[src/rtl/core_if_fetch_pkg.sv]
// Shared types and constants for the instruction fetch stage.
// Widths, reset PC, NOP encoding, ibuf entry layout and the fetch FSM state type.
package core_if_fetch_pkg;

   localparam int CORE_XLEN       = 32;
   localparam int CORE_INST_WIDTH = 32;
   localparam int IFU_ENTRY_W     = CORE_INST_WIDTH + CORE_XLEN + 1;

   localparam logic [CORE_XLEN-1:0]       CORE_RESET_PC = 32'h8000_0000;
   localparam logic [CORE_INST_WIDTH-1:0] CORE_INST_NOP = 32'h0000_0013;

   typedef enum logic {
      FETCH_RUN   = 1'b0,
      FETCH_DRAIN = 1'b1
   } fetch_state_e;

   typedef struct packed {
      logic [CORE_INST_WIDTH-1:0] inst;
      logic [CORE_XLEN-1:0]       pc;
      logic                       err;
   } ifu_entry_t;

   function automatic logic [CORE_XLEN-1:0] align_word(input logic [CORE_XLEN-1:0] a);
      return a & ~CORE_XLEN'(3);
   endfunction

endpackage

[src/rtl/core_if_ibuf.sv]
// Small synchronous FIFO with flush; holds both fetched entries and request PC tags.
// DEPTH must be a power of two so the pointers wrap naturally.
module core_if_ibuf #(
   parameter int DEPTH = 2,
   parameter int WIDTH = 32,
   localparam int AW   = $clog2(DEPTH),
   localparam int CW   = AW + 1
) (
   input  logic             clk,
   input  logic             rst_n,
   input  logic             push,
   input  logic [WIDTH-1:0] din,
   input  logic             pop,
   output logic [WIDTH-1:0] dout,
   input  logic             flush,
   output logic [CW-1:0]    count
);

   logic [WIDTH-1:0] mem [DEPTH];
   logic [AW-1:0]    rd_ptr;
   logic [AW-1:0]    wr_ptr;
   logic             push_ok;
   logic             pop_ok;

   assign push_ok = push & (count != CW'(DEPTH));
   assign pop_ok  = pop & (count != '0);
   assign dout    = mem[rd_ptr];

   always_ff @(posedge clk or negedge rst_n) begin
      if (!rst_n) begin
         rd_ptr <= '0;
         wr_ptr <= '0;
         count  <= '0;
      end else if (flush) begin
         rd_ptr <= '0;
         wr_ptr <= '0;
         count  <= '0;
      end else begin
         if (push_ok) wr_ptr <= wr_ptr + AW'(1);
         if (pop_ok)  rd_ptr <= rd_ptr + AW'(1);
         count <= count + CW'(push_ok) - CW'(pop_ok);
      end
   end

   // Storage needs no reset; only entries below count are ever observed.
   always_ff @(posedge clk) begin
      if (push_ok) mem[wr_ptr] <= din;
   end

endmodule

[src/rtl/core_if_fetch.sv]
// Instruction fetch stage: owns the fetch PC, credit-limits memory requests and
// buffers in-order responses for ID. Optional misaligned-redirect fault: CORE_IF_MISALIGN_CHK_EN.
module core_if_fetch
   import core_if_fetch_pkg::*;
#(
   parameter logic [CORE_XLEN-1:0] RESET_PC   = CORE_RESET_PC,
   parameter int                   IBUF_DEPTH = 2
) (
   input  logic                       clk,
   input  logic                       rst_n,
   output logic                       o_ifu_req_valid,
   input  logic                       i_ifu_req_ready,
   output logic [CORE_XLEN-1:0]       o_ifu_req_addr,
   input  logic                       i_ifu_rsp_valid,
   input  logic [CORE_INST_WIDTH-1:0] i_ifu_rsp_inst,
   input  logic                       i_ifu_rsp_err,
   input  logic                       i_redirect_valid,
   input  logic [CORE_XLEN-1:0]       i_redirect_pc,
   output logic                       o_id_valid,
   input  logic                       i_id_ready,
   output logic [CORE_INST_WIDTH-1:0] o_id_inst,
   output logic [CORE_XLEN-1:0]       o_id_pc,
   output logic                       o_id_err,
   output fetch_state_e               o_dbg_state
);

   // Handshakes: a transfer happens on a cycle where valid & ready are both high;
   // valid never depends on ready, and a redirect withdraws both the request and the ID entry.
   localparam int CW = $clog2(IBUF_DEPTH) + 1;
   localparam int SW = CW + 1;

   fetch_state_e         state_q, state_d;
   logic [CORE_XLEN-1:0] fetch_pc_q;
   logic [CW-1:0]        outstanding_q, outstanding_d;
   logic [CW-1:0]        drop_cnt_q, drop_cnt_d;
   logic [CW-1:0]        ibuf_count;
   logic [CW-1:0]        tag_count;
   logic [CORE_XLEN-1:0] tag_pc;
   logic [SW-1:0]        credits;
   logic                 credit_ok;
   logic                 req_fire;
   logic                 rsp_keep;
   logic                 fault_push;
   logic                 fault_stall;
   logic [CORE_XLEN-1:0] redirect_target;
   ifu_entry_t           ibuf_din;
   ifu_entry_t           ibuf_dout;

   assign credits   = SW'(ibuf_count) + SW'(outstanding_q);
   assign credit_ok = credits < SW'(IBUF_DEPTH);

   assign o_ifu_req_valid = rst_n & (state_q == FETCH_RUN) & credit_ok
                          & ~i_redirect_valid & ~fault_stall;
   assign o_ifu_req_addr  = align_word(fetch_pc_q);
   assign req_fire        = o_ifu_req_valid & i_ifu_req_ready;

   // Responses arriving during a drain or alongside a redirect belong to a dead stream.
   assign rsp_keep = i_ifu_rsp_valid & (drop_cnt_q == '0) & ~i_redirect_valid
                   & (tag_count != '0);

   assign outstanding_d = outstanding_q + CW'(req_fire) - CW'(i_ifu_rsp_valid);

`ifdef CORE_IF_MISALIGN_CHK_EN
   logic fault_pend_q;
   logic fault_stall_q;

   assign redirect_target = i_redirect_pc;
   assign fault_stall     = fault_stall_q;
   assign fault_push      = fault_pend_q & (state_q == FETCH_RUN)
                          & ~i_redirect_valid & ~i_ifu_rsp_valid;

   // A misaligned target parks fetch; one faulting NOP goes to ID once the old stream drains.
   always_ff @(posedge clk or negedge rst_n) begin
      if (!rst_n) begin
         fault_pend_q  <= 1'b0;
         fault_stall_q <= 1'b0;
      end else if (i_redirect_valid) begin
         fault_pend_q  <= |i_redirect_pc[1:0];
         fault_stall_q <= |i_redirect_pc[1:0];
      end else if (fault_push) begin
         fault_pend_q  <= 1'b0;
      end
   end
`else
   assign redirect_target = align_word(i_redirect_pc);
   assign fault_stall     = 1'b0;
   assign fault_push      = 1'b0;
`endif

   always_comb begin
      state_d    = state_q;
      drop_cnt_d = drop_cnt_q;
      if (i_redirect_valid) begin
         drop_cnt_d = outstanding_q - CW'(i_ifu_rsp_valid);
      end else if (i_ifu_rsp_valid && (drop_cnt_q != '0)) begin
         drop_cnt_d = drop_cnt_q - CW'(1);
      end
      case (state_q)
         FETCH_RUN:   if (i_redirect_valid && (drop_cnt_d != '0)) state_d = FETCH_DRAIN;
         FETCH_DRAIN: if (drop_cnt_d == '0) state_d = FETCH_RUN;
         default:     state_d = FETCH_RUN;
      endcase
   end

   always_ff @(posedge clk or negedge rst_n) begin
      if (!rst_n) begin
         state_q       <= FETCH_RUN;
         fetch_pc_q    <= RESET_PC;
         outstanding_q <= '0;
         drop_cnt_q    <= '0;
      end else begin
         state_q       <= state_d;
         outstanding_q <= outstanding_d;
         drop_cnt_q    <= drop_cnt_d;
         if (i_redirect_valid)  fetch_pc_q <= redirect_target;
         else if (req_fire)     fetch_pc_q <= fetch_pc_q + CORE_XLEN'(4);
      end
   end

   always_comb begin
      ibuf_din = {CORE_INST_NOP, fetch_pc_q, 1'b1};
      if (rsp_keep) ibuf_din = {i_ifu_rsp_inst, tag_pc, i_ifu_rsp_err};
   end

   core_if_ibuf #(.DEPTH(IBUF_DEPTH), .WIDTH(CORE_XLEN)) u_tag_q (
      .clk   (clk),
      .rst_n (rst_n),
      .push  (req_fire),
      .din   (o_ifu_req_addr),
      .pop   (rsp_keep),
      .dout  (tag_pc),
      .flush (i_redirect_valid),
      .count (tag_count)
   );

   core_if_ibuf #(.DEPTH(IBUF_DEPTH), .WIDTH(IFU_ENTRY_W)) u_ibuf (
      .clk   (clk),
      .rst_n (rst_n),
      .push  (rsp_keep | fault_push),
      .din   (ibuf_din),
      .pop   (o_id_valid & i_id_ready),
      .dout  (ibuf_dout),
      .flush (i_redirect_valid),
      .count (ibuf_count)
   );

   assign o_id_valid  = (ibuf_count != '0) & ~i_redirect_valid;
   assign o_id_inst   = ibuf_dout.inst;
   assign o_id_pc     = ibuf_dout.pc;
   assign o_id_err    = ibuf_dout.err;
   assign o_dbg_state = state_q;

endmodule

[config.mk]
export PLATFORM = asap7
export DESIGN_NAME = core_if_fetch
export DESIGN_NICKNAME = d
export VERILOG_FILES = /design/src/rtl/core_if_fetch_pkg.sv /design/src/rtl/core_if_ibuf.sv /design/src/rtl/core_if_fetch.sv
export SDC_FILE = /design/constraint.sdc
export NUM_CORES = 1
export LEC_CHECK = 0
export BUFFER_PORTS_ARGS = -buffer_cell BUFx2_ASAP7_75t_R
export CORE_MARGIN = 1.2
export CORE_UTILIZATION = 60
export CORNER = BC
export CTS_BUF_LIST = BUFx4_ASAP7_75t_R BUFx8_ASAP7_75t_R
export DETAILED_ROUTE_END_ITERATION = 10
export PLACE_DENSITY = 0.85
export SLEW_MARGIN = 40
export SYNTH_ARGS = -nofsm -noshare
export SYNTH_HDL_FRONTEND = slang
export SYNTH_SLANG_ARGS = --single-unit
export TNS_END_PERCENT = 30
[constraint.sdc]
# times in ps, capacitances in fF
create_clock -name clk -period 320 [get_ports clk]
set_input_delay 16 -clock clk [delete_from_list [all_inputs] [get_ports clk]]
set_output_delay 16 -clock clk [all_outputs]
set_load 0.5 [all_outputs]
==> results of run 1 <==
metrics by stage:
stage / area (um^2) / power, mW / util, % / worst slack [ps] / hold slack [ps]
after floorplan: 160 / 2.33 / - / 75.8 / -9.79
after global placement: 171 / 2.53 / 66.5 / 57.4 / 30.7
after detailed placement: 171 / 2.54 / 66.5 / 55.5 / 30.4
after CTS: 196 / 3.53 / 76.3 / 39.1 / 0.0290
after global routing: 196 / 3.65 / 76.4 / 33.1 / 0.532
final: 196 / 3.56 / 76.4 / 31.9 / 2.86
cell families after synthesis:
logic type	count (synthesis)	share of synthesized area [%]
xor+xnor	8	0.812
other cells	2	0.0553
flops	231	45.0
buf+inv	212	7.83
compound gates	371	24.0
simple gates	384	22.3
layout by cell type (no fill, tap or decap), drive strengths merged, types with 2 or more instances in the layout:
cell type / synthesis / final
TIEHI: 1 / 43
AO21: 128 / 128
OA211: 7 / 7
INV: 117 / 119
XNOR2: 7 / 7
OA21: 145 / 145
AOI21: 62 / 62
AND5: 2 / 2
OR2: 11 / 11
OR4: 16 / 16
DFFHQN: 188 / 188
OR5: 4 / 4
NOR2: 46 / 46
BUF: 95 / 494
NAND2: 135 / 135
AND4: 60 / 60
AO222: 2 / 2
AND2: 77 / 77
OAI21: 3 / 3
DFFASRHQN: 43 / 43
TIELO: 1 / 2
OR3: 22 / 22
AO221: 7 / 7
AO22: 4 / 4
AND3: 10 / 10
AO32: 10 / 10
worst max-delay path, delay by kind of cell (launching register included):
family,cells,cell delay [ps]
buffers and inverters,2,41
DFF,1,55
AOI/OAI and AO/OA,1,19
and+or+nand+nor,1,32
routing by layer:
| layer | GRT usage [%] | vias up | part of all wire, % |
|---|---|---|---|
| M1 | - | 4862 | - |
| M2 | 27.9 | 6668 | 35 |
| M3 | 25.6 | 892 | 50 |
| M4 | 3.14 | 136 | 12 |
| M5 | 2.55 | 0 | 3.5 |
| M6 | 0 | 0 | 0 |
| M7 | 0 | - | 0 |
cell type report:
class                   instances  area share, %
clock buffers                  44           3.33
clock inverters                 2         0.0594
inverters                     117           2.61
multi-input cells             763           37.9
flip-flops and latches        231           36.2
well taps                     118           1.75
tie cells                      45           1.00
repair buffers                450           17.1
state kept, by name, summed over array words and instances, names as in the netlist, 2 cells and up:
signal and cells:
u_tag_q.count 2, drop_cnt_q 2, u_ibuf.mem 128, u_ibuf.count 2, u_tag_q.mem 60, fetch_pc_q 30
outstanding_q 2
what timing repair did:
item                                   CTS  global route
hold buffers                           257             1
endpoints found under the hold margin  152             1
setup endpoints to repair                0             0
setup buffers                            0             0
report_power, final:
group | switching (mW) | total, mW | internal (mW)
Sequential | 0.172 | 1.59 | 1.41
Clock | 0.378 | 0.891 | 0.513
Combinational | 0.389 | 1.08 | 0.690
Total | 0.939 | 3.56 | 2.62
worst min-delay path by stage:
| stage | start | endpoint | cells past startpoint |
|---|---|---|---|
| finish | i_redirect_pc[23] | fetch_pc_q[23] | 6 |
| global route | i_ifu_req_ready | fetch_pc_q[7] | 4 |
| CTS | i_redirect_pc[11] | fetch_pc_q[11] | 6 |
| detailed placement | i_redirect_pc[9] | fetch_pc_q[9] | 3 |
| global placement | i_redirect_valid | u_ibuf.count[1] | 2 |
| floorplan | rst_n | fetch_pc_q[31] | 0 |
==> summary.txt, run 1 <==
Total GRT Usage = 12.2%
clock-pin slew on the worst setup and hold paths = 14 ps
Worst Skew = 6.31 ps
CP max stage cell = DFFASRHQNx1
share of the synthesized area in the top cell type = 34.7%
Die Y = 18.6 um
FF-to-FF Start = fetch_pc_q[2]
final worst path period share = 90.0%
largest net degree at the start of global routing = 75
worst skew pair latency = 73 ps
FFs w/ async S/R, synth = 18.6%
TritonCTS buffer count = 26
RSZ-0062 raised after global routing = false
static leakage = 132 nW
n_diodes = 0
critical path type = reg2out
top_reg_cell synth = DFFHQNx1
hpwl dp = 2150 um
FMAX = 3.47 GHz
Unique masters post-synth = 36
Worst Setup SP = u_ibuf.rd_ptr
outcome = finished clean
R2R setup slack = 38 ps
M3 WL = 1770 um
clk buf depth = 3
num ports = 171
DRT antenna net count = 0
routed len/inst = 2.01 um
routed vias = 12600
Die X = 18.6 um
share of layout cells above drive strength 1 = 45.9%
Area Growth Syn to Fin = 24.3%
clk root buf = BUFx4
R2R Path End = fetch_pc_q[28]
WP data arrival = 272 ps
wl on M2 = 1230 um
vias per inst = 7.09
clock sinks = 231
warnings from Yosys = 1
core area = 257 um^2
Finished Layout Cells = 1770
Crit path required time = 304 ps
CTS tree = built
nets@finish = 1705
TritonRoute pass-1 iters = 4
gp weighted congestion = 0.533
Remaining Overflow, GRT = 0
DIE AREA = 347 um^2
Peak supply drop = 0.0115 V
DRC Markers = 0
max-cap viol count = 0
most frequent cells after synthesis = DFFHQNx1 (188), OA21x2 (145), NAND2x1 (135)
# H-tree levels = 1
Multi-input gate area = 74.5 um^2
Register Area = 71.1 um^2
cts repair resizes = 0
count leader, synth = DFFHQNx1
row count = 59
Worst Setup End Kind = output pin
Starting Density = 61.5%
final number of setup-violating endpoints = 0
Hold Crit Class = in2reg
Final Critical Period = 288 ps
FF-to-FF path depth = 7
Cell Area, Synth = 158 um^2
cell breakdown of the critical path = BUFx6f -> NAND2x1 -> OA21x2 -> BUFx2
Rel. slew slack = 46.5%
Worst Setup EP = o_id_pc[16]
Initial DRC Count = 402
vias in the first global route = 11700
M4 wire length = 424 um
Syn Inst Count = 1208
number of port buffers = 166
# fillers = 1112
first-pass GRT wire length = 5680 um
Setup TNS = 0 ps
Hold Vio Cnt, Final = 0
register bit total from synthesis = 231
Slew Limit Fails = 0
register area share after synthesis = 45.0%
Worst Tran Pin Value = 171 ps
Synth area leaders = DFFHQNx1 (35%), DFFASRHQNx1 (10%), OA21x2 (9.4%), NAND2x1 (7.5%), AO21x1 (7.1%)
CP Max Fanout = 74
top cell type by total area after synthesis = DFFHQNx1
placed cells = 1466
pwr dens = 18100 nW/um^2
Critical Path Start Type = flip-flop
Syn Area/Cell = 0.131 um^2
Critical Path Max Stage Delay = 55 ps
DRT Wirelength = 3560 um
(Power assumes the default switching activity.)
==> inputs of run 2 (changes only) <==
- SETUP_SLACK_MARGIN: unset -> 50.0
==> summary.txt, run 2 (synthesized netlist as in run 1, its figures left out) <==
static leakage = 133 nW
Largest Register = u_ibuf.mem
Hold Path Cell Cnt = 4
commonest non-fill, non-tap cell in the layout = BUFx2
num ports = 171
Final Critical Period = 272 ps
critical path type = reg2out
routed vias = 12500
Rel. slew slack = 48.3%
Starting Density = 61.5%
Hold Crit Class = in2reg
# fillers = 1128
Setup TNS = 0 ps
HP Start = i_ifu_req_ready
FMAX = 3.68 GHz
R2R setup slack = 49 ps
vias in the first global route = 11700
CTS tree = built
Slew Limit Fails = 0
CP Max Fanout = 74
outcome = finished clean
Crit path required time = 304 ps
number of port buffers = 166
Critical Path Start Type = flip-flop
M3 WL = 1780 um
Hold EP = fetch_pc_q[7]
placed cells = 1466
Worst Skew = 6.12 ps
clock sinks = 231
Remaining Overflow, GRT = 0
routed len/inst = 2.03 um
Hold Vio Cnt, Final = 0
Worst Tran Pin Value = 166 ps
clock-pin slew on the worst setup and hold paths = 13 ps
Die Y = 18.6 um
Initial DRC Count = 434
Area Growth Syn to Fin = 24.6%
row count = 59
nets@finish = 1707
first-pass GRT wire length = 5690 um
TritonRoute pass-1 iters = 4
FF-to-FF path depth = 6
share of layout cells above drive strength 1 = 46.4%
core area = 257 um^2
Finished Layout Cells = 1772
DRT Wirelength = 3590 um
max reg flops = 128
max-cap viol count = 0
commonest non-fill, non-tap cells in the layout = BUFx2 (425), DFFHQNx1 (188), OA21x2 (145), NAND2x1 (131), AO21x1 (128)
largest net degree at the start of global routing = 75
WP data arrival = 256 ps
hpwl dp = 2150 um
Total GRT Usage = 12.2%
DRC Markers = 0
Worst Setup End Kind = output pin
gp weighted congestion = 0.533
pwr dens = 18100 nW/um^2
wl on M2 = 1210 um
TritonCTS buffer count = 26
DRT antenna net count = 0
vias per inst = 7.07
final worst path period share = 84.9%
Peak supply drop = 0.0115 V
# H-tree levels = 1
worst skew pair latency = 73 ps
n_diodes = 0
R2R Path End = fetch_pc_q[28]
clk buf depth = 3
Die X = 18.6 um
DIE AREA = 347 um^2
final number of setup-violating endpoints = 0
Top Registers = u_ibuf.mem x128, u_tag_q.mem x60, fetch_pc_q x30
M4 wire length = 444 um
RSZ-0062 raised after global routing = true
clk root buf = BUFx4
FF-to-FF Start = fetch_pc_q[2]
run 2: cell count changes in the layout (fill, tap and decap cells not counted):
cell	before	now
BUFx2	424	425
BUFx3	19	18
BUFx5	0	1
NAND2x2	0	4
BUFx4f	0	1
OR3x2	3	5
OR3x1	15	13
NAND2x1	135	131
run 2: worst max-delay path by stage:
stage                           to  cells after the start          start  slack [ps]
floorplan           fetch_pc_q[28]                      7  fetch_pc_q[2]          76
finish                 o_id_pc[16]                      4  u_ibuf.rd_ptr          48
detailed placement  fetch_pc_q[28]                      6  fetch_pc_q[2]          55
CTS                 fetch_pc_q[28]                      6  fetch_pc_q[2]          51
global route           o_id_pc[14]                      4  u_ibuf.rd_ptr          36
global placement    fetch_pc_q[28]                      6  fetch_pc_q[2]          57
run 2: report_power, final:
| group | leakage (nW) | switching [mW] | total (mW) | internal (mW) |
|---|---|---|---|---|
| combinational | 97.0 | 0.388 | 1.08 | 0.690 |
| clock | 5.54 | 0.378 | 0.892 | 0.514 |
| sequential | 30.5 | 0.174 | 1.59 | 1.41 |
| total | 133 | 0.940 | 3.56 | 2.62 |
run 2: per-layer routing:
| layer | vias up | share of wire, % | global-route usage (%) |
|---|---|---|---|
| M3 | 939 | 50 | 26.0 |
| M6 | 0 | 0 | 0 |
| M4 | 155 | 12 | 3.19 |
| M7 | - | 0 | 0 |
| M2 | 6574 | 34 | 27.4 |
| M5 | 0 | 4.1 | 2.99 |
| M1 | 4866 | - | - |
run 2: layout make-up:
type	count	area, um^2	share of cell area (%)
tap	118	3.44	1.75
tie	45	1.97	1.00
multi-input combinational	763	74.8	38.0
inverter	117	5.12	2.60
sequential	231	71.1	36.1
clock buffer	44	6.53	3.32
clock inverter	2	0.117	0.0592
timing repair buffer	452	33.8	17.2
run 2: critical path: stages, from the launching register on:
cell and delay, ps:
DFFASRHQNx1 52, BUFx6f 28, NAND2x1 30, OA21x2 19, BUFx2 13
run 2: stage by stage:
stage / cell area, um^2 / total power [mW] / hold WS [ps] / utilization [%] / setup slack, ps
global route: 197 / 3.65 / 0.421 / 76.6 / 36.4
global placement: 171 / 2.53 / 30.7 / 66.5 / 57.4
floorplan: 160 / 2.33 / -9.79 / - / 75.8
finish: 197 / 3.56 / 2.88 / 76.6 / 48.3
detailed placement: 171 / 2.54 / 30.4 / 66.5 / 55.5
CTS: 196 / 3.53 / 0.0290 / 76.3 / 51.4
run 2: what timing repair did:
action / CTS / global route
setup buffers: 0 / 1
gates resized for setup: 0 / 11
hold buffers: 257 / 2
hold endpoints to repair: 152 / 2
setup endpoints to repair: 0 / 77
==> inputs of run 3 (changes only) <==
- ABC_AREA: unset -> 1
- PLACE_DENSITY: 0.85 -> 0.84
- clock period: 320 -> 270 ps (I/O delays scaled with it)
==> summary.txt, run 3 <==
Setup TNS = 0 ps
Final Critical Period = 234 ps
Die Y = 19.6 um
FF-to-FF path depth = 9
critical path type = reg2out
Peak supply drop = 0.0103 V
design area = 223 um^2
Post-DP Area = 189 um^2
Worst Setup EP = o_id_pc[0]
Critical Path Start Type = flip-flop
Rel. slew slack = 52.4%
Hold Vio Cnt, Final = 0
Worst Tran Pin Value = 152 ps
num ports = 171
RSZ-0062 raised after global routing = true
Unique masters post-synth = 29
DIE AREA = 383 um^2
Switching Fraction = 30.3%
share of layout cells above drive strength 1 = 38.5%
max-cap viol count = 0
n_diodes = 0
core area = 291 um^2
max reg flops = 128
routed len/inst = 2.14 um
R2R Path End = u_ibuf.mem[1][53]
routed vias = 14300
row count = 63
count leader, synth = AO21x1
gp weighted congestion = 0.550
commonest non-fill, non-tap cell in the layout = BUFx2
combinational share of power = 37.3%
hpwl dp = 2420 um
static leakage = 139 nW
DRT Wirelength = 4300 um
Int Power = 3.56 mW
Critical Path Max Stage Delay = 44 ps
Cell Area, Synth = 177 um^2
Remaining Overflow, GRT = 0
worst skew pair latency = 74 ps
WP data arrival = 220 ps
Syn Area/Cell = 0.126 um^2
Starting Density = 60.7%
warnings from Yosys = 1
Clock Power Share = 21.1%
vias per inst = 7.09
outcome = finished clean
top_reg_cell synth = DFFHQNx1
# H-tree levels = 1
clock-pin slew on the worst setup and hold paths = 13 ps
FF-to-FF Start = drop_cnt_q[0]
final number of setup-violating endpoints = 0
CP Max Fanout = 24
Worst Setup End Kind = output pin
Hold Crit Class = in2reg
top cell type by total area after synthesis = DFFHQNx1
register share of total power = 41.6%
DRT antenna net count = 0
FMAX = 4.28 GHz
clock sinks = 231
Die X = 19.6 um
largest net degree at the start of global routing = 66
DRC Markers = 0
number of port buffers = 166
Syn Inst Count = 1403
Worst Setup SP = u_ibuf.rd_ptr
Total GRT Usage = 12.8%
R2R setup slack = 42 ps
Worst Skew = 5.86 ps
cell breakdown of the critical path = BUFx6f -> BUFx10 -> AND2x2 -> AOI21x1 -> BUFx2
Sw Pwr = 1.55 mW
Largest Register = u_ibuf.mem
share of the synthesized area in the top cell type = 31.0%
FFs w/ async S/R, synth = 18.6%
commonest non-fill, non-tap cells in the layout = BUFx2 (441), AO21x1 (258), DFFHQNx1 (188), NOR2x1 (187), NAND2x1 (115)
vias in the first global route = 13200
register bit total from synthesis = 231
final worst path period share = 86.5%
TritonRoute pass-1 iters = 4
most frequent cells after synthesis = AO21x1 (259), NOR2x1 (219), DFFHQNx1 (188)
Slew Limit Fails = 0
Synth area leaders = DFFHQNx1 (31%), AO21x1 (13%), NOR2x1 (11%), DFFASRHQNx1 (9.2%), AOI21x1 (5.9%)
pwr dens = 22900 nW/um^2
register area share after synthesis = 40.2%
clk root buf = BUFx4
CP max stage cell = DFFASRHQNx1
clk buf depth = 3
Area Growth Syn to Fin = 26.1%
Top Registers = u_ibuf.mem x128, u_tag_q.mem x60, fetch_pc_q x30
Crit path required time = 257 ps
TritonCTS buffer count = 27
nets@finish = 1937
first-pass GRT wire length = 6550 um
Initial DRC Count = 382
CTS tree = built
==> run 3: cell types whose count changed after synthesis, moves of 14 or more <==
cell     delta
NOR2x1    +173
OA21x2    -135
AO21x1    +131
OAI21x1    +71
AND4x1     -59
OR4x1      +48
INVx1      -29
AOI21x1    +28
NAND2x1    -20
AND2x2     +18
OR3x1      -17
XOR2x2     +16
BUFx2      +14
==> run 3: worst max-delay path, delay by kind of cell, from the launching register on <==
| family | cells | cell delay [ps] |
|---|---|---|
| DFF | 1 | 44 |
| buffers and inverters | 3 | 61 |
| AOI/OAI and AO/OA | 1 | 12 |
| and+or+nand+nor | 1 | 21 |
==> run 3: cell families (layout without fill, tap and decap cells) <==
kind of cell / Yosys count / in the layout / synth area share (%)
XOR/XNOR: 17 / 17 / 1.54
other: 2 / 45 / 0.0495
AO/OA/AOI/OAI: 436 / 436 / 24.5
flip-flops: 231 / 231 / 40.2
buffers and inverters: 207 / 647 / 7.37
AND/OR/NAND/NOR: 510 / 510 / 26.3
==> run 3: cell type report <==
cell class              count  area, um^2
clock inverters             8       0.525
inverters                  94        4.33
fillers                  1228        68.3
multi-input cells         963        95.0
clock buffers              41        6.30
flip-flops and latches    231        71.1
tie cells                  45        1.97
well taps                 126        3.67
repair buffers            504        39.9
==> run 3: per-layer routing <==
metal / GRT usage (%) / vias to the layer above / routed length (um)
M3: 27.8 / 1012 / 2220
M1: - / 5472 / -
M5: 2.22 / 0 / 125
M4: 2.53 / 123 / 504
M7: 0 / - / 0
M2: 29.3 / 7654 / 1450
M6: 0 / 0 / 0
==> run 3: through the flow <==
stage	util [%]	worst slack [ps]	instances	total power [mW]	hold slack, ps
global placement	64.8	39.8	1654	3.82	30.1
global route	76.5	30.8	2012	5.24	0.218
floorplan	-	62.9	1446	3.49	-12.3
CTS	75.0	46.1	1989	5.01	0.00795
detailed placement	64.8	35.9	1654	3.85	30.2
finish	76.5	36.4	2012	5.10	2.76
==> run 3: worst min-delay path by stage <==
| stage | from | to | depth (start not counted) |
|---|---|---|---|
| 3_5_place_dp | i_redirect_pc[4] | fetch_pc_q[4] | 3 |
| 3_3_place_gp | i_ifu_rsp_inst[9] | u_ibuf.mem[1][42] | 2 |
| 5_1_grt | i_ifu_rsp_inst[24] | u_ibuf.mem[0][57] | 6 |
| 4_1_cts | i_ifu_rsp_inst[22] | u_ibuf.mem[0][55] | 6 |
| 2_1_floorplan | rst_n | fetch_pc_q[31] | 0 |
| 6_report | i_ifu_rsp_inst[24] | u_ibuf.mem[0][57] | 6 |
==> run 3: power groups by stage <==
stage	logic [mW]	registers [mW]	clock network, mW
global placement	1.67	2.15	0
CTS	1.82	2.12	1.07
floorplan	1.37	2.11	0
finish	1.90	2.13	1.07
global route	1.99	2.14	1.12
detailed placement	1.69	2.16	0
==> run 3: what timing repair did <==
| item | CTS | global route |
|---|---|---|
| hold endpoints to repair | 152 | 2 |
| setup buffers | 4 | 17 |
| gates resized for setup | 36 | 53 |
| pin swaps | 22 | 7 |
| endpoints found under the setup margin | 163 | 223 |
| gates cloned | 3 | 4 |
| hold buffers | 279 | 2 |
